[src/rtl/hex_scan_if.sv]
// Display-side bus of hex_scan_ctrl: value loading plus decoder/digit-select outputs.
// HEX_SCAN_BLINK_EN adds the live per-digit blink_mask input.
interface hex_scan_if #(
  parameter int NUM_DIGITS = 4
) ();
  localparam int IW = $clog2(NUM_DIGITS);

  // Handshake: there is no ready; load is a single-cycle strobe that is always accepted,
  // value is sampled on the same rising edge, and no backpressure exists.
  logic                    load;
  logic [4*NUM_DIGITS-1:0] value;
  logic [3:0]              dec_digit;
  logic                    dec_blank;
  logic [NUM_DIGITS-1:0]   digit_sel;
  logic [IW-1:0]           digit_idx;
  logic                    frame_done;
`ifdef HEX_SCAN_BLINK_EN
  logic [NUM_DIGITS-1:0]   blink_mask;

  modport master (
    output load, value, blink_mask,
    input  dec_digit, dec_blank, digit_sel, digit_idx, frame_done
  );

  modport slave (
    input  load, value, blink_mask,
    output dec_digit, dec_blank, digit_sel, digit_idx, frame_done
  );
`else
  modport master (
    output load, value,
    input  dec_digit, dec_blank, digit_sel, digit_idx, frame_done
  );

  modport slave (
    input  load, value,
    output dec_digit, dec_blank, digit_sel, digit_idx, frame_done
  );
`endif
endinterface

[src/rtl/hex_scan_ctrl.sv]
// Multiplexed common-anode hex display scanner with tear-free shadow loading.
// Optional blink support is compiled in with HEX_SCAN_BLINK_EN.
module hex_scan_ctrl #(
  parameter int NUM_DIGITS      = 4,
  parameter int TICKS_PER_DIGIT = 50000,
  parameter int LZ_BLANK        = 1
`ifdef HEX_SCAN_BLINK_EN
  ,
  parameter int BLINK_FRAMES    = 64
`endif
) (
  input logic       clk,
  input logic       reset,
  hex_scan_if.slave bus
);
  localparam int IW = $clog2(NUM_DIGITS);
  localparam int PW = $clog2(TICKS_PER_DIGIT);
  localparam int VW = 4 * NUM_DIGITS;
  localparam logic [PW-1:0] PRESC_LAST = PW'(TICKS_PER_DIGIT - 1);
  localparam logic [IW-1:0] IDX_LAST   = IW'(NUM_DIGITS - 1);
  localparam logic [NUM_DIGITS-1:0] ONE_HOT0 = {{(NUM_DIGITS-1){1'b0}}, 1'b1};

  logic [PW-1:0]         presc_q, presc_d;
  logic [IW-1:0]         idx_q, idx_d;
  logic [VW-1:0]         active_q, active_d;
  logic [VW-1:0]         pending_q, pending_d;
  logic                  pend_valid_q, pend_valid_d;
  logic [3:0]            dec_digit_q, dec_digit_d;
  logic                  dec_blank_q, dec_blank_d;
  logic [NUM_DIGITS-1:0] digit_sel_q, digit_sel_d;
  logic [IW-1:0]         digit_idx_q, digit_idx_d;
  logic                  frame_done_q, frame_done_d;

  logic                  slot_end;
  logic                  frame_end;
  logic                  dead_time;
  logic                  higher_nz;
  logic                  lz_hide;
  logic                  blink_hide;

`ifdef HEX_SCAN_BLINK_EN
  localparam int FW = (BLINK_FRAMES > 1) ? $clog2(BLINK_FRAMES) : 1;
  localparam logic [FW-1:0] FRAME_LAST = FW'(BLINK_FRAMES - 1);

  logic [FW-1:0] frame_cnt_q, frame_cnt_d;
  logic          blink_phase_q, blink_phase_d;
`endif

  always_comb begin
    slot_end  = (presc_q == PRESC_LAST);
    frame_end = slot_end && (idx_q == IDX_LAST);
    dead_time = (presc_q == '0);

    presc_d = slot_end ? '0 : presc_q + 1'b1;
    idx_d   = idx_q;
    if (slot_end) begin
      idx_d = (idx_q == IDX_LAST) ? '0 : idx_q + 1'b1;
    end

    // Active only changes at a frame boundary so a scan never mixes two values.
    active_d     = active_q;
    pending_d    = pending_q;
    pend_valid_d = pend_valid_q;
    if (frame_end) begin
      if (bus.load) begin
        active_d = bus.value;
      end else if (pend_valid_q) begin
        active_d = pending_q;
      end
      pend_valid_d = 1'b0;
    end else if (bus.load) begin
      pending_d    = bus.value;
      pend_valid_d = 1'b1;
    end

    higher_nz = 1'b0;
    for (int j = 0; j < NUM_DIGITS; j++) begin
      if ((j >= int'(idx_q)) && (active_q[4*j +: 4] != 4'h0)) begin
        higher_nz = 1'b1;
      end
    end
    lz_hide = (LZ_BLANK != 0) && (idx_q != '0) && !higher_nz;

`ifdef HEX_SCAN_BLINK_EN
    blink_hide    = blink_phase_q && bus.blink_mask[idx_q];
    frame_cnt_d   = frame_cnt_q;
    blink_phase_d = blink_phase_q;
    if (frame_end) begin
      if (frame_cnt_q == FRAME_LAST) begin
        frame_cnt_d   = '0;
        blink_phase_d = ~blink_phase_q;
      end else begin
        frame_cnt_d = frame_cnt_q + 1'b1;
      end
    end
`else
    blink_hide = 1'b0;
`endif

    // Slot start is a dead cycle so the previous digit's segments never ghost onto the next.
    digit_sel_d  = dead_time ? '1 : ~(ONE_HOT0 << idx_q);
    dec_blank_d  = dead_time || lz_hide || blink_hide;
    dec_digit_d  = active_q[{idx_q, 2'b00} +: 4];
    digit_idx_d  = idx_q;
    frame_done_d = frame_end;
  end

  always_ff @(posedge clk) begin
    if (reset) begin
      presc_q       <= '0;
      idx_q         <= '0;
      active_q      <= '0;
      pending_q     <= '0;
      pend_valid_q  <= 1'b0;
      dec_digit_q   <= 4'h0;
      dec_blank_q   <= 1'b1;
      digit_sel_q   <= '1;
      digit_idx_q   <= '0;
      frame_done_q  <= 1'b0;
`ifdef HEX_SCAN_BLINK_EN
      frame_cnt_q   <= '0;
      blink_phase_q <= 1'b0;
`endif
    end else begin
      presc_q       <= presc_d;
      idx_q         <= idx_d;
      active_q      <= active_d;
      pending_q     <= pending_d;
      pend_valid_q  <= pend_valid_d;
      dec_digit_q   <= dec_digit_d;
      dec_blank_q   <= dec_blank_d;
      digit_sel_q   <= digit_sel_d;
      digit_idx_q   <= digit_idx_d;
      frame_done_q  <= frame_done_d;
`ifdef HEX_SCAN_BLINK_EN
      frame_cnt_q   <= frame_cnt_d;
      blink_phase_q <= blink_phase_d;
`endif
    end
  end

  assign bus.dec_digit  = dec_digit_q;
  assign bus.dec_blank  = dec_blank_q;
  assign bus.digit_sel  = digit_sel_q;
  assign bus.digit_idx  = digit_idx_q;
  assign bus.frame_done = frame_done_q;

endmodule

[src/flat_wrapper.sv]
// flat-port wrapper written by rule: the top's interface ports become plain ports
module hex_scan_ctrl_flat 
#(
  parameter int NUM_DIGITS      = 4,
  parameter int TICKS_PER_DIGIT = 50000,
  parameter int LZ_BLANK        = 1

)
  (clk, reset, bus_load, bus_value, bus_dec_digit, bus_dec_blank, bus_digit_sel, bus_digit_idx, bus_frame_done);
  hex_scan_if #(.NUM_DIGITS(NUM_DIGITS)) bus_i ();
  input logic clk;
  input logic reset;
  input wire logic [$bits(bus_i.load)-1:0] bus_load;
  input wire logic [$bits(bus_i.value)-1:0] bus_value;
  output wire logic [$bits(bus_i.dec_digit)-1:0] bus_dec_digit;
  output wire logic [$bits(bus_i.dec_blank)-1:0] bus_dec_blank;
  output wire logic [$bits(bus_i.digit_sel)-1:0] bus_digit_sel;
  output wire logic [$bits(bus_i.digit_idx)-1:0] bus_digit_idx;
  output wire logic [$bits(bus_i.frame_done)-1:0] bus_frame_done;
  assign bus_i.load = bus_load;
  assign bus_i.value = bus_value;
  assign bus_dec_digit = bus_i.dec_digit;
  assign bus_dec_blank = bus_i.dec_blank;
  assign bus_digit_sel = bus_i.digit_sel;
  assign bus_digit_idx = bus_i.digit_idx;
  assign bus_frame_done = bus_i.frame_done;
  hex_scan_ctrl #(.NUM_DIGITS(NUM_DIGITS), .TICKS_PER_DIGIT(TICKS_PER_DIGIT), .LZ_BLANK(LZ_BLANK)) u_core (.clk(clk), .reset(reset), .bus(bus_i));
endmodule
[config.mk]
export PLATFORM = ihp-sg13g2
export DESIGN_NAME = hex_scan_ctrl_flat
export DESIGN_NICKNAME = d
export VERILOG_FILES = /design/src/rtl/hex_scan_if.sv /design/src/rtl/hex_scan_ctrl.sv /design/src/flat_wrapper.sv
export SDC_FILE = /design/constraint.sdc
export NUM_CORES = 1
export LEC_CHECK = 0
export ABC_AREA = 0
export BUFFER_PORTS_ARGS = -buffer_cell sg13g2_buf_2
export CORE_UTILIZATION = 45
export CTS_CLUSTER_DIAMETER = 150
export DETAILED_ROUTE_END_ITERATION = 6
export PLACE_DENSITY = 0.67
export SYNTH_ARGS = -nofsm -noshare
export SYNTH_HDL_FRONTEND = slang
export SYNTH_SLANG_ARGS = --single-unit
[constraint.sdc]
create_clock -name clk -period 1.2 [get_ports clk]
set_input_delay 0.12 -clock clk [delete_from_list [all_inputs] [get_ports clk]]
set_output_delay 0.12 -clock clk [all_outputs]
set_load 0.01 [all_outputs]
==> results of run 1 <==
[kinds of logic after synthesis]
family	after synthesis	share of synthesized area, %
simple gates	152	23.7
flops	63	52.1
mux	37	12.7
buf+inv	26	3.98
compound gates	24	3.77
xor+xnor	15	3.67
other cells	1	0.122
[worst max-delay path, stage by stage (launching register included)]
cell	delay, ns
dfrbpq_1	0.18
or4_1	0.25
or3_2	0.21
o21ai_1	0.17
buf_1	0.17
nor2_1	0.06
[stage by stage]
step | total power, mW | setup TNS [ns]
after floorplan | 3.07 | 0
after global placement | 3.14 | 0
after CTS | 4.73 | 0
after global routing | 4.88 | -0.268
after detailed placement | 3.14 | 0
final | 4.71 | 0
[area by class of cell]
| cell class | instances | area, um2 |
|---|---|---|
| Tie cell | 63 | 457 |
| Sequential cell | 63 | 3090 |
| Timing Repair Buffer | 80 | 744 |
| Fill cell | 684 | 5200 |
| Clock buffer | 17 | 392 |
| Clock inverter | 1 | 5.44 |
| Inverter | 6 | 32.7 |
| Multi-Input combinational cell | 228 | 2600 |
[Yosys cell counts (3+ instances only)]
cell | number | share of area [%]
inv_1 | 6 | 0.55
buf_1 | 13 | 1.6
and2_1 | 5 | 0.77
nor2b_1 | 49 | 7.5
mux2_1 | 33 | 10
nor2_1 | 11 | 1.3
nand3_1 | 8 | 1.2
nor3_1 | 5 | 0.77
o21ai_1 | 4 | 0.61
nand3b_1 | 3 | 0.64
mux4_1 | 4 | 2.6
nor2_2 | 10 | 1.8
dfrbpq_1 | 63 | 52
nand4_1 | 4 | 0.73
xnor2_1 | 10 | 2.4
buf_4 | 3 | 0.73
nand2_1 | 38 | 4.7
xor2_1 | 5 | 1.2
nor4_1 | 9 | 1.7
a21oi_1 | 19 | 2.9
[registers in the layout, summed over array words and instances, names as in the netlist]
signal / cells
u_core.active_q: 16
u_core.pending_q: 16
u_core.presc_q: 16
u_core.bus.dec_digit: 4
u_core.bus.digit_sel: 4
u_core.bus.digit_idx: 2
u_core.digit_idx_d: 2
u_core.bus.dec_blank: 1
u_core.bus.frame_done: 1
u_core.pend_valid_q: 1
[worst max path at each step]
stage / startpoint / to / slack, ns / cells after the start
2_1_floorplan: u_core.presc_q[10]$_SDFF_PP0_ / u_core.presc_q[13]$_SDFF_PP0_ / 0.04 / 5
3_3_place_gp: u_core.presc_q[10]$_SDFF_PP0_ / u_core.presc_q[15]$_SDFF_PP0_ / 0.01 / 5
3_5_place_dp: u_core.presc_q[10]$_SDFF_PP0_ / u_core.presc_q[15]$_SDFF_PP0_ / 0.009 / 5
4_1_cts: u_core.presc_q[11]$_SDFF_PP0_ / u_core.presc_q[15]$_SDFF_PP0_ / 0.0004 / 5
5_1_grt: u_core.presc_q[0]$_SDFF_PP0_ / u_core.presc_q[10]$_SDFF_PP0_ / -0.04 / 6
6_report: u_core.presc_q[11]$_SDFF_PP0_ / u_core.presc_q[4]$_SDFF_PP0_ / 0.05 / 5
[report_power, final]
group	switching (mW)	total (mW)	internal [mW]
Clock	0.565	1.57	1.00
Sequential	0.0148	2.89	2.88
Combinational	0.125	0.242	0.117
[timing repair]
item	in CTS	in global routing
setup buffers	0	5
setup endpoints to repair	0	40
endpoints found under the hold margin	0	0
resized for setup	0	17
[per-layer routing]
metal | share of wire, % | up-vias | track usage [%]
Metal5 | 0 | - | 0
Metal4 | 1.5 | 0 | 0
Metal3 | 46 | 30 | 10.2
Metal2 | 52 | 1032 | 14.6
Metal1 | - | 1342 | -
==> results.py, run 1 <==
metrics = {
    "placed_design": {
        "pre_cts_ws_ns": 0.00910,
        "place_area_um2": 6810,
        "gp_congestion": 0.462,
        "hpwlAfterDp_mm": 7.13,
        "dp_cells": 435,
        "numPortBuffers": 30,
    },
    "pwr": {
        "peakVddDrop_mv": 10.7,
        "leakage_nw": 361,
        "power_density_nw_per_um2": 642,
    },
    "floorplanning": {
        "core_um2": 12500,
        "tapCellCount": 0,
        "die_h_um": 150,
        "rows": 29,
        "die_area_um2": 22400,
        "die_w_um": 150,
        "io_pins": 31,
        "start_util_pct": 47.3,
    },
    "layout": {
        "postLayoutCellArea_um2": 7330,
        "final_common_cell": "tiehi",
        "final_cell_mix": "tiehi (63), dfrbpq_1 (60), nor2b_1 (49), nand2_1 (38), buf_1 (37)",
        "stdcell_count": 458,
        "final_net_count": 478,
        "layout-drive-gt1-share_pct": 17.9,
        "utilization_pct": 58.5,
        "areaGrowthSynthToFinish_pct": 23.6,
        "antenna_cells": 0,
    },
    "detailed_routing": {
        "routed_via_density": 5.25,
        "dr.pass1.iters": 4,
        "route.metal3.wl_mm": 4.31,
        "via_count": 2404,
        "drc_errors": 0,
        "wl_mm": 9.28,
        "wire_per_inst_um": 20.3,
        "wl_metal2_mm": 4.83,
        "wl_metal4_um": 142,
        "drt_iter0_drc": 95,
        "drtAntennaViolNets": 0,
    },
    "global_routing": {
        "grt_pass1_wl_mm": 15.2,
        "antenna_found_initial": 0,
        "overflow": 0,
        "grt_pass1_vias": 2543,
        "grt_max_degree": 17,
        "track_usage_pct": 6.07,
    },
    "logic_synthesis": {
        "synthFlopType": "dfrbpq_1",
        "syn_area_per_cell_um2": 18.6,
        "ys_seq_elements": 63,
        "yosys_warnings": 1,
        "postSynthCellCount": 318,
        "yosysSeqAreaShare_pct": 52.1,
        "synth_cell_types": 32,
        "netlist_area_um2": 5930,
    },
    "status": {
        "status": "finished, violations left",
        "violations": "fanout limit",
    },
    "min_path": {
        "hold-path-endpoint": "u_core.bus.frame_done$_SDFF_PP0_",
        "hold_path.class": "in -> reg",
        "min-delay-start": "reset",
        "whs_path_depth": 2,
    },
    "cts": {
        "htree_levels": 4,
        "cts_hold_buffers": 0,
        "clockRootBuffer": "buf_4",
        "tritoncts": "done",
        "cts_buffers": 17,
        "clockBufferDepth": 2,
        "clock_sinks": 63,
        "clock_latency_ns": 0.33,
        "path_clk_slew_ns": 0.03,
    },
    "worst_setup_path": {
        "path_max_fanout": 4,
        "start_kind": "flip-flop",
        "crit_type": "reg -> reg",
        "r2r_cells": 5,
        "critPathRequiredTime_ns": 1.41,
        "arrival_ns": 1.36,
        "critPathCaptureType": "flip-flop",
        "r2r_slack_ns": 0.05,
        "rr_endpoint": "u_core.presc_q[4]$_SDFF_PP0_",
        "r2r-start": "u_core.presc_q[11]$_SDFF_PP0_",
    },
    "timing": {
        "rsz0062_at_grt": "yes",
        "drv_fanout": 1,
        "slew_headroom_pct": 90.7,
        "fmax_mhz": 873,
        "finalCritPeriodShare_pct": 95.5,
        "max_slew.worst_pin.slew_ns": 0.234,
        "fin_ws_ns": 0.0544,
        "drv_slew": 0,
        "finalSetupViolations": 0,
        "hold_viol": 0,
        "worst_hold_slack_ns": 0.0192,
        "fin_crit_ns": 1.15,
        "finClkSkew_ns": 0.00666,
    },
    "flow_run": {
        "maxCapViolations": 0,
    },
}
Power figures use the tool's default switching activity.
==> run 2: changes to the inputs <==
BUFFER_PORTS_ARGS = -buffer_cell sg13g2_buf_1   (was -buffer_cell sg13g2_buf_2)
==> results.py, run 2 (same netlist as run 1, synthesis figures left out) <==
metrics = {
    "detailed_routing": {
        "drt_iter0_drc": 137,
        "dr.pass1.iters": 4,
        "via_count": 2399,
        "drc_errors": 0,
        "wire_per_inst_um": 20.3,
        "drtAntennaViolNets": 0,
        "routed_via_density": 5.30,
        "wl_mm": 9.21,
    },
    "worst_setup_path": {
        "max_stage_delay_ns": 0.25,
        "r2r_cells": 6,
        "critPathCaptureType": "flip-flop",
        "arrival_ns": 1.34,
        "rr_endpoint": "u_core.active_q[1]$_SDFFE_PP0P_",
        "path_buf_inv": 2,
        "critPathRequiredTime_ns": 1.41,
        "path_depth": 6,
        "crit_type": "reg -> reg",
        "path_max_fanout": 7,
        "crit_chain": "or4_1 -> nor3_2 -> nand3_1 -> buf_4 -> buf_8 -> mux2_1",
        "start_kind": "flip-flop",
        "r2r-start": "u_core.presc_q[11]$_SDFF_PP0_",
        "path_delay_family": "simple AND/OR/NAND/NOR gates",
        "crit_path_top_delay_cell": "or4_1",
        "r2r_slack_ns": 0.07,
    },
    "cts": {
        "cts_hold_buffers": 0,
        "tritoncts": "done",
        "clockRootBuffer": "buf_4",
        "clockBufferDepth": 2,
        "cts_buffers": 17,
        "htree_levels": 4,
        "clock_latency_ns": 0.33,
        "path_clk_slew_ns": 0.03,
        "clock_sinks": 63,
    },
    "timing": {
        "finalCritPeriodShare_pct": 93.9,
        "rsz0062_at_grt": "yes",
        "slew_headroom_pct": 89.9,
        "fin_crit_ns": 1.13,
        "fin_ws_ns": 0.0733,
        "hold_viol": 0,
        "drv_fanout": 1,
        "finClkSkew_ns": 0.00183,
        "fmax_mhz": 888,
        "finalSetupViolations": 0,
        "max_slew.worst_pin.slew_ns": 0.253,
        "drv_slew": 0,
        "fin_setup_tns_ns": 0,
    },
    "pwr": {
        "power_density_nw_per_um2": 650,
        "seq_power_share_pct": 61.7,
        "peakVddDrop_mv": 10.5,
        "pwr-share-clk_pct": 33.6,
        "sw_frac_of_total_pct": 15.1,
        "leakage_nw": 367,
        "p_sw_uw": 706,
        "share_comb_of_total_power_pct": 4.7,
        "total_power_mw": 4.69,
        "intPower_mw": 3.98,
    },
    "placed_design": {
        "hpwlAfterDp_mm": 6.97,
        "gp_congestion": 0.462,
        "dp_cells": 433,
        "numPortBuffers": 30,
        "pre_cts_ws_ns": 0.0347,
    },
    "layout": {
        "final_cell_mix": "tiehi (63), buf_1 (62), dfrbpq_1 (62), nor2b_1 (49), nand2_1 (38)",
        "antenna_cells": 0,
        "areaGrowthSynthToFinish_pct": 21.6,
        "top_regs": "u_core.active_q (16), u_core.pending_q (16), u_core.presc_q (16)",
        "final_net_count": 473,
        "final_common_cell": "tiehi",
        "stdcell_count": 453,
        "layout-drive-gt1-share_pct": 10.8,
    },
    "min_path": {
        "whs_path_depth": 2,
        "min-delay-start": "reset",
        "hold_path.class": "in -> reg",
        "hold-path-endpoint": "u_core.digit_idx_d[0]$_SDFFE_PP0P_",
    },
    "floorplanning": {
        "rows": 29,
        "die_area_um2": 22400,
        "io_pins": 31,
        "tapCellCount": 0,
        "die_h_um": 150,
        "die_w_um": 150,
        "core_um2": 12500,
        "start_util_pct": 47.3,
    },
    "flow_run": {
        "maxCapViolations": 0,
    },
    "global_routing": {
        "antenna_found_initial": 0,
        "overflow": 0,
        "grt_pass1_wl_mm": 14.6,
        "track_usage_pct": 5.96,
        "grt_pass1_vias": 2404,
        "grt_max_degree": 17,
    },
    "status": {
        "violations": "fanout limit",
        "status": "finished, violations left",
    },
}
==> run 2: worst max-delay path by stage <==
stage | start | to | slack (ns)
after detailed placement | u_core.presc_q[1]$_SDFF_PP0_ | u_core.active_q[1]$_SDFFE_PP0P_ | 0.03
after global routing | u_core.presc_q[2]$_SDFF_PP0_ | u_core.active_q[1]$_SDFFE_PP0P_ | -0.006
final | u_core.presc_q[11]$_SDFF_PP0_ | u_core.active_q[1]$_SDFFE_PP0P_ | 0.07
after floorplan | u_core.presc_q[10]$_SDFF_PP0_ | u_core.presc_q[13]$_SDFF_PP0_ | 0.04
after global placement | u_core.presc_q[1]$_SDFF_PP0_ | u_core.active_q[14]$_SDFFE_PP0P_ | 0.05
after CTS | u_core.presc_q[1]$_SDFF_PP0_ | u_core.active_q[1]$_SDFFE_PP0P_ | 0.01
==> run 2: routing by layer <==
metal   track usage, %  vias up  routed length [um]
Metal5               0        -                   0
Metal2            14.6     1028                4770
Metal1               -     1333                   -
Metal3            9.78       38                4220
Metal4               0        0                 217
==> run 2: what timing repair did <==
item,in CTS,in global routing
setup buffers,1,1
endpoints found under the setup margin,14,45
gates cloned,0,0
gates resized for setup,0,10
pin swaps,1,6
==> run 2: power by group through the flow <==
stage	logic (mW)	registers [mW]	clock network, mW
2_1_floorplan	0.149	2.92	0
3_3_place_gp	0.209	2.92	0
3_5_place_dp	0.213	2.92	0
4_1_cts	0.214	2.89	1.60
5_1_grt	0.246	2.89	1.70
6_report	0.221	2.89	1.57
==> run 2: cell type report <==
class                   count  area, um2
clock buffers              17        392
clock inverters             1       5.44
fillers                   682       5320
inverters                   6       32.7
multi-input cells         228       2610
flip-flops and latches     63       3090
tie cells                  63        457
repair buffers             75        624
==> run 2: stage by stage <==
stage,cell area (um2),utilization (%),hold WS [ns]
2_1_floorplan,6380,-,0.266
3_3_place_gp,6720,53.7,0.305
3_5_place_dp,6740,53.8,0.306
4_1_cts,7140,57.0,0.00802
5_1_grt,7210,57.5,0.00340
6_report,7210,57.5,0.00899
==> run 3: changes to the inputs <==
CORE_UTILIZATION = 53   (was 45)
GPL_TIMING_DRIVEN = 0   (was not set)
PLACE_DENSITY = 0.77   (was 0.67)
SLEW_MARGIN = 20   (was not set)
==> results.py, run 3 (same netlist as run 1, synthesis figures left out) <==
metrics = {
    "timing": {
        "rsz0062_at_grt": "yes",
        "hold_viol": 0,
        "drv_slew": 0,
        "drv_fanout": 1,
        "finalSetupViolations": 0,
        "fin_ws_ns": 0.00722,
        "max_slew.worst_pin.slew_ns": 0.209,
        "fin_crit_ns": 1.19,
        "finalCritPeriodShare_pct": 99.4,
        "slew_headroom_pct": 91.7,
        "finClkSkew_ns": 0.00945,
        "fmax_mhz": 838,
    },
    "global_routing": {
        "grt_pass1_vias": 2625,
        "grt_max_degree": 17,
        "overflow": 0,
        "track_usage_pct": 7.44,
        "antenna_found_initial": 0,
        "grt_pass1_wl_mm": 16.5,
    },
    "cts": {
        "cts_hold_buffers": 0,
        "clockRootBuffer": "buf_4",
        "htree_levels": 4,
        "clockBufferDepth": 2,
        "tritoncts": "done",
        "clock_sinks": 63,
        "clock_latency_ns": 0.33,
        "path_clk_slew_ns": 0.03,
        "cts_buffers": 17,
    },
    "floorplanning": {
        "io_pins": 31,
        "rows": 27,
        "die_h_um": 141,
        "core_um2": 10700,
        "die_w_um": 141,
        "die_area_um2": 19800,
        "start_util_pct": 55.2,
        "tapCellCount": 0,
    },
    "layout": {
        "top_regs": "u_core.active_q (16), u_core.pending_q (16), u_core.presc_q (16)",
        "antenna_cells": 0,
        "utilization_pct": 70.5,
        "areaGrowthSynthToFinish_pct": 27.7,
        "final_net_count": 493,
        "final_common_cell": "buf_1",
        "layout-drive-gt1-share_pct": 13.5,
        "final_cell_mix": "buf_1 (76), tiehi (63), dfrbpq_1 (55), nor2b_1 (49), nand2_1 (37)",
    },
    "detailed_routing": {
        "wire_per_inst_um": 21.5,
        "dr.pass1.iters": 4,
        "drt_iter0_drc": 133,
        "drtAntennaViolNets": 0,
        "wl_mm": 10.2,
        "drc_errors": 0,
        "routed_via_density": 5.37,
        "via_count": 2539,
    },
    "placed_design": {
        "numPortBuffers": 29,
        "gp_congestion": 0.468,
        "hpwlAfterDp_mm": 7.49,
        "pre_cts_ws_ns": -0.405,
    },
    "status": {
        "violations": "fanout limit",
        "status": "finished, violations left",
    },
    "pwr": {
        "power_density_nw_per_um2": 626,
        "peakVddDrop_mv": 5.80,
        "total_power_mw": 4.73,
        "leakage_nw": 243,
    },
    "worst_setup_path": {
        "crit_type": "reg -> reg",
        "timing.critical_path.from": "u_core.presc_q[1]$_SDFF_PP0_",
        "start_kind": "flip-flop",
        "path_buf_inv": 5,
        "critPathRequiredTime_ns": 1.41,
        "critPathCaptureType": "flip-flop",
        "crit_top_cell": "buf_4",
        "path_delay_family": "buffers and inverters",
        "r2r-start": "u_core.presc_q[1]$_SDFF_PP0_",
        "crit_path_top_delay_cell": "dfrbpq_2",
        "crit_chain": "nand4_1 -> buf_4 -> nor3_2 -> buf_2 -> nand3_1 -> buf_4 -> buf_8 -> buf_16 -> mux2_1",
        "max_stage_delay_ns": 0.19,
        "arrival_ns": 1.40,
        "path_max_fanout": 8,
    },
    "min_path": {
        "hold_path.class": "in -> reg",
        "min-delay-start": "reset",
    },
    "flow_run": {
        "maxCapViolations": 0,
    },
}
==> run 3: cell count changes in the layout (fill, tap and decap cells not counted) <==
cell,previous run,this run
buf_1,62,76
dfrbpq_1,62,55
dfrbpq_2,1,8
buf_16,0,4
buf_8,18,22
buf_4,6,4
a21oi_1,19,18
a21oi_2,1,2
and4_1,1,0
and4_2,1,2
nand2_1,38,37
nand2_2,0,1
nor4_1,8,9
nor4_2,2,1
==> run 3: per-stage QoR <==
stage | hold slack, ns | area, um2 | std cells | TNS [ns]
after floorplan | 0.266 | 6380 | 380 | 0
after global placement | 0.321 | 6590 | 409 | -4.28
after detailed placement | 0.333 | 6710 | 426 | -9.36
after CTS | 0.0505 | 7350 | 465 | 0
after global routing | 0.0248 | 7570 | 473 | -2.23
final | 0.0565 | 7570 | 473 | 0
==> run 3: power breakdown <==
group | switching (mW) | total (mW) | internal (mW)
Clock | 0.568 | 1.57 | 1.00
Sequential | 0.0142 | 2.89 | 2.88
Combinational | 0.139 | 0.267 | 0.128
Total | 0.722 | 4.73 | 4.01
==> run 3: path summary, 6_finish.rpt <==
| path | endpoint | slack [ns] | cells past startpoint |
|---|---|---|---|
| max | u_core.active_q[9]$_SDFFE_PP0P_ | 0.007 | 9 |
| min | u_core.bus.dec_digit[0]$_SDFF_PP0_ | 0.06 | 3 |
| max reg2reg | u_core.active_q[9]$_SDFFE_PP0P_ | 0.007 | 9 |
| min reg2reg | u_core.pend_valid_q$_SDFFE_PP0P_ | 0.35 | 2 |
==> run 3: final cells by class <==
type	instances	area, um2
Multi-Input combinational cell	228	2610
Clock inverter	1	5.44
Tie cell	63	457
Inverter	6	32.7
Timing Repair Buffer	76	769
Fill cell	510	3160
Clock buffer	17	392
Sequential cell	63	3100
Buffer	19	203
==> run 3: tightest hold or removal path, stage by stage <==
cell    delay (ns)
buf_1         0.06
inv_1         0.08
and2_1        0.09
==> run 3: what timing repair did <==
| action | CTS | global route |
|---|---|---|
| endpoints found under the hold margin | 0 | 0 |
| gates cloned | 0 | 0 |
| resized for setup | 20 | 18 |
| setup buffers | 21 | 11 |
| pin swaps | 10 | 10 |
| setup endpoints to repair | 40 | 49 |
==> run 3: metal layers <==
metal	wire length [um]	part of all wire [%]	track usage (%)
Metal5	0	0	0
Metal4	251	2.5	0
Metal3	4430	44	11.7
Metal2	5490	54	18.8
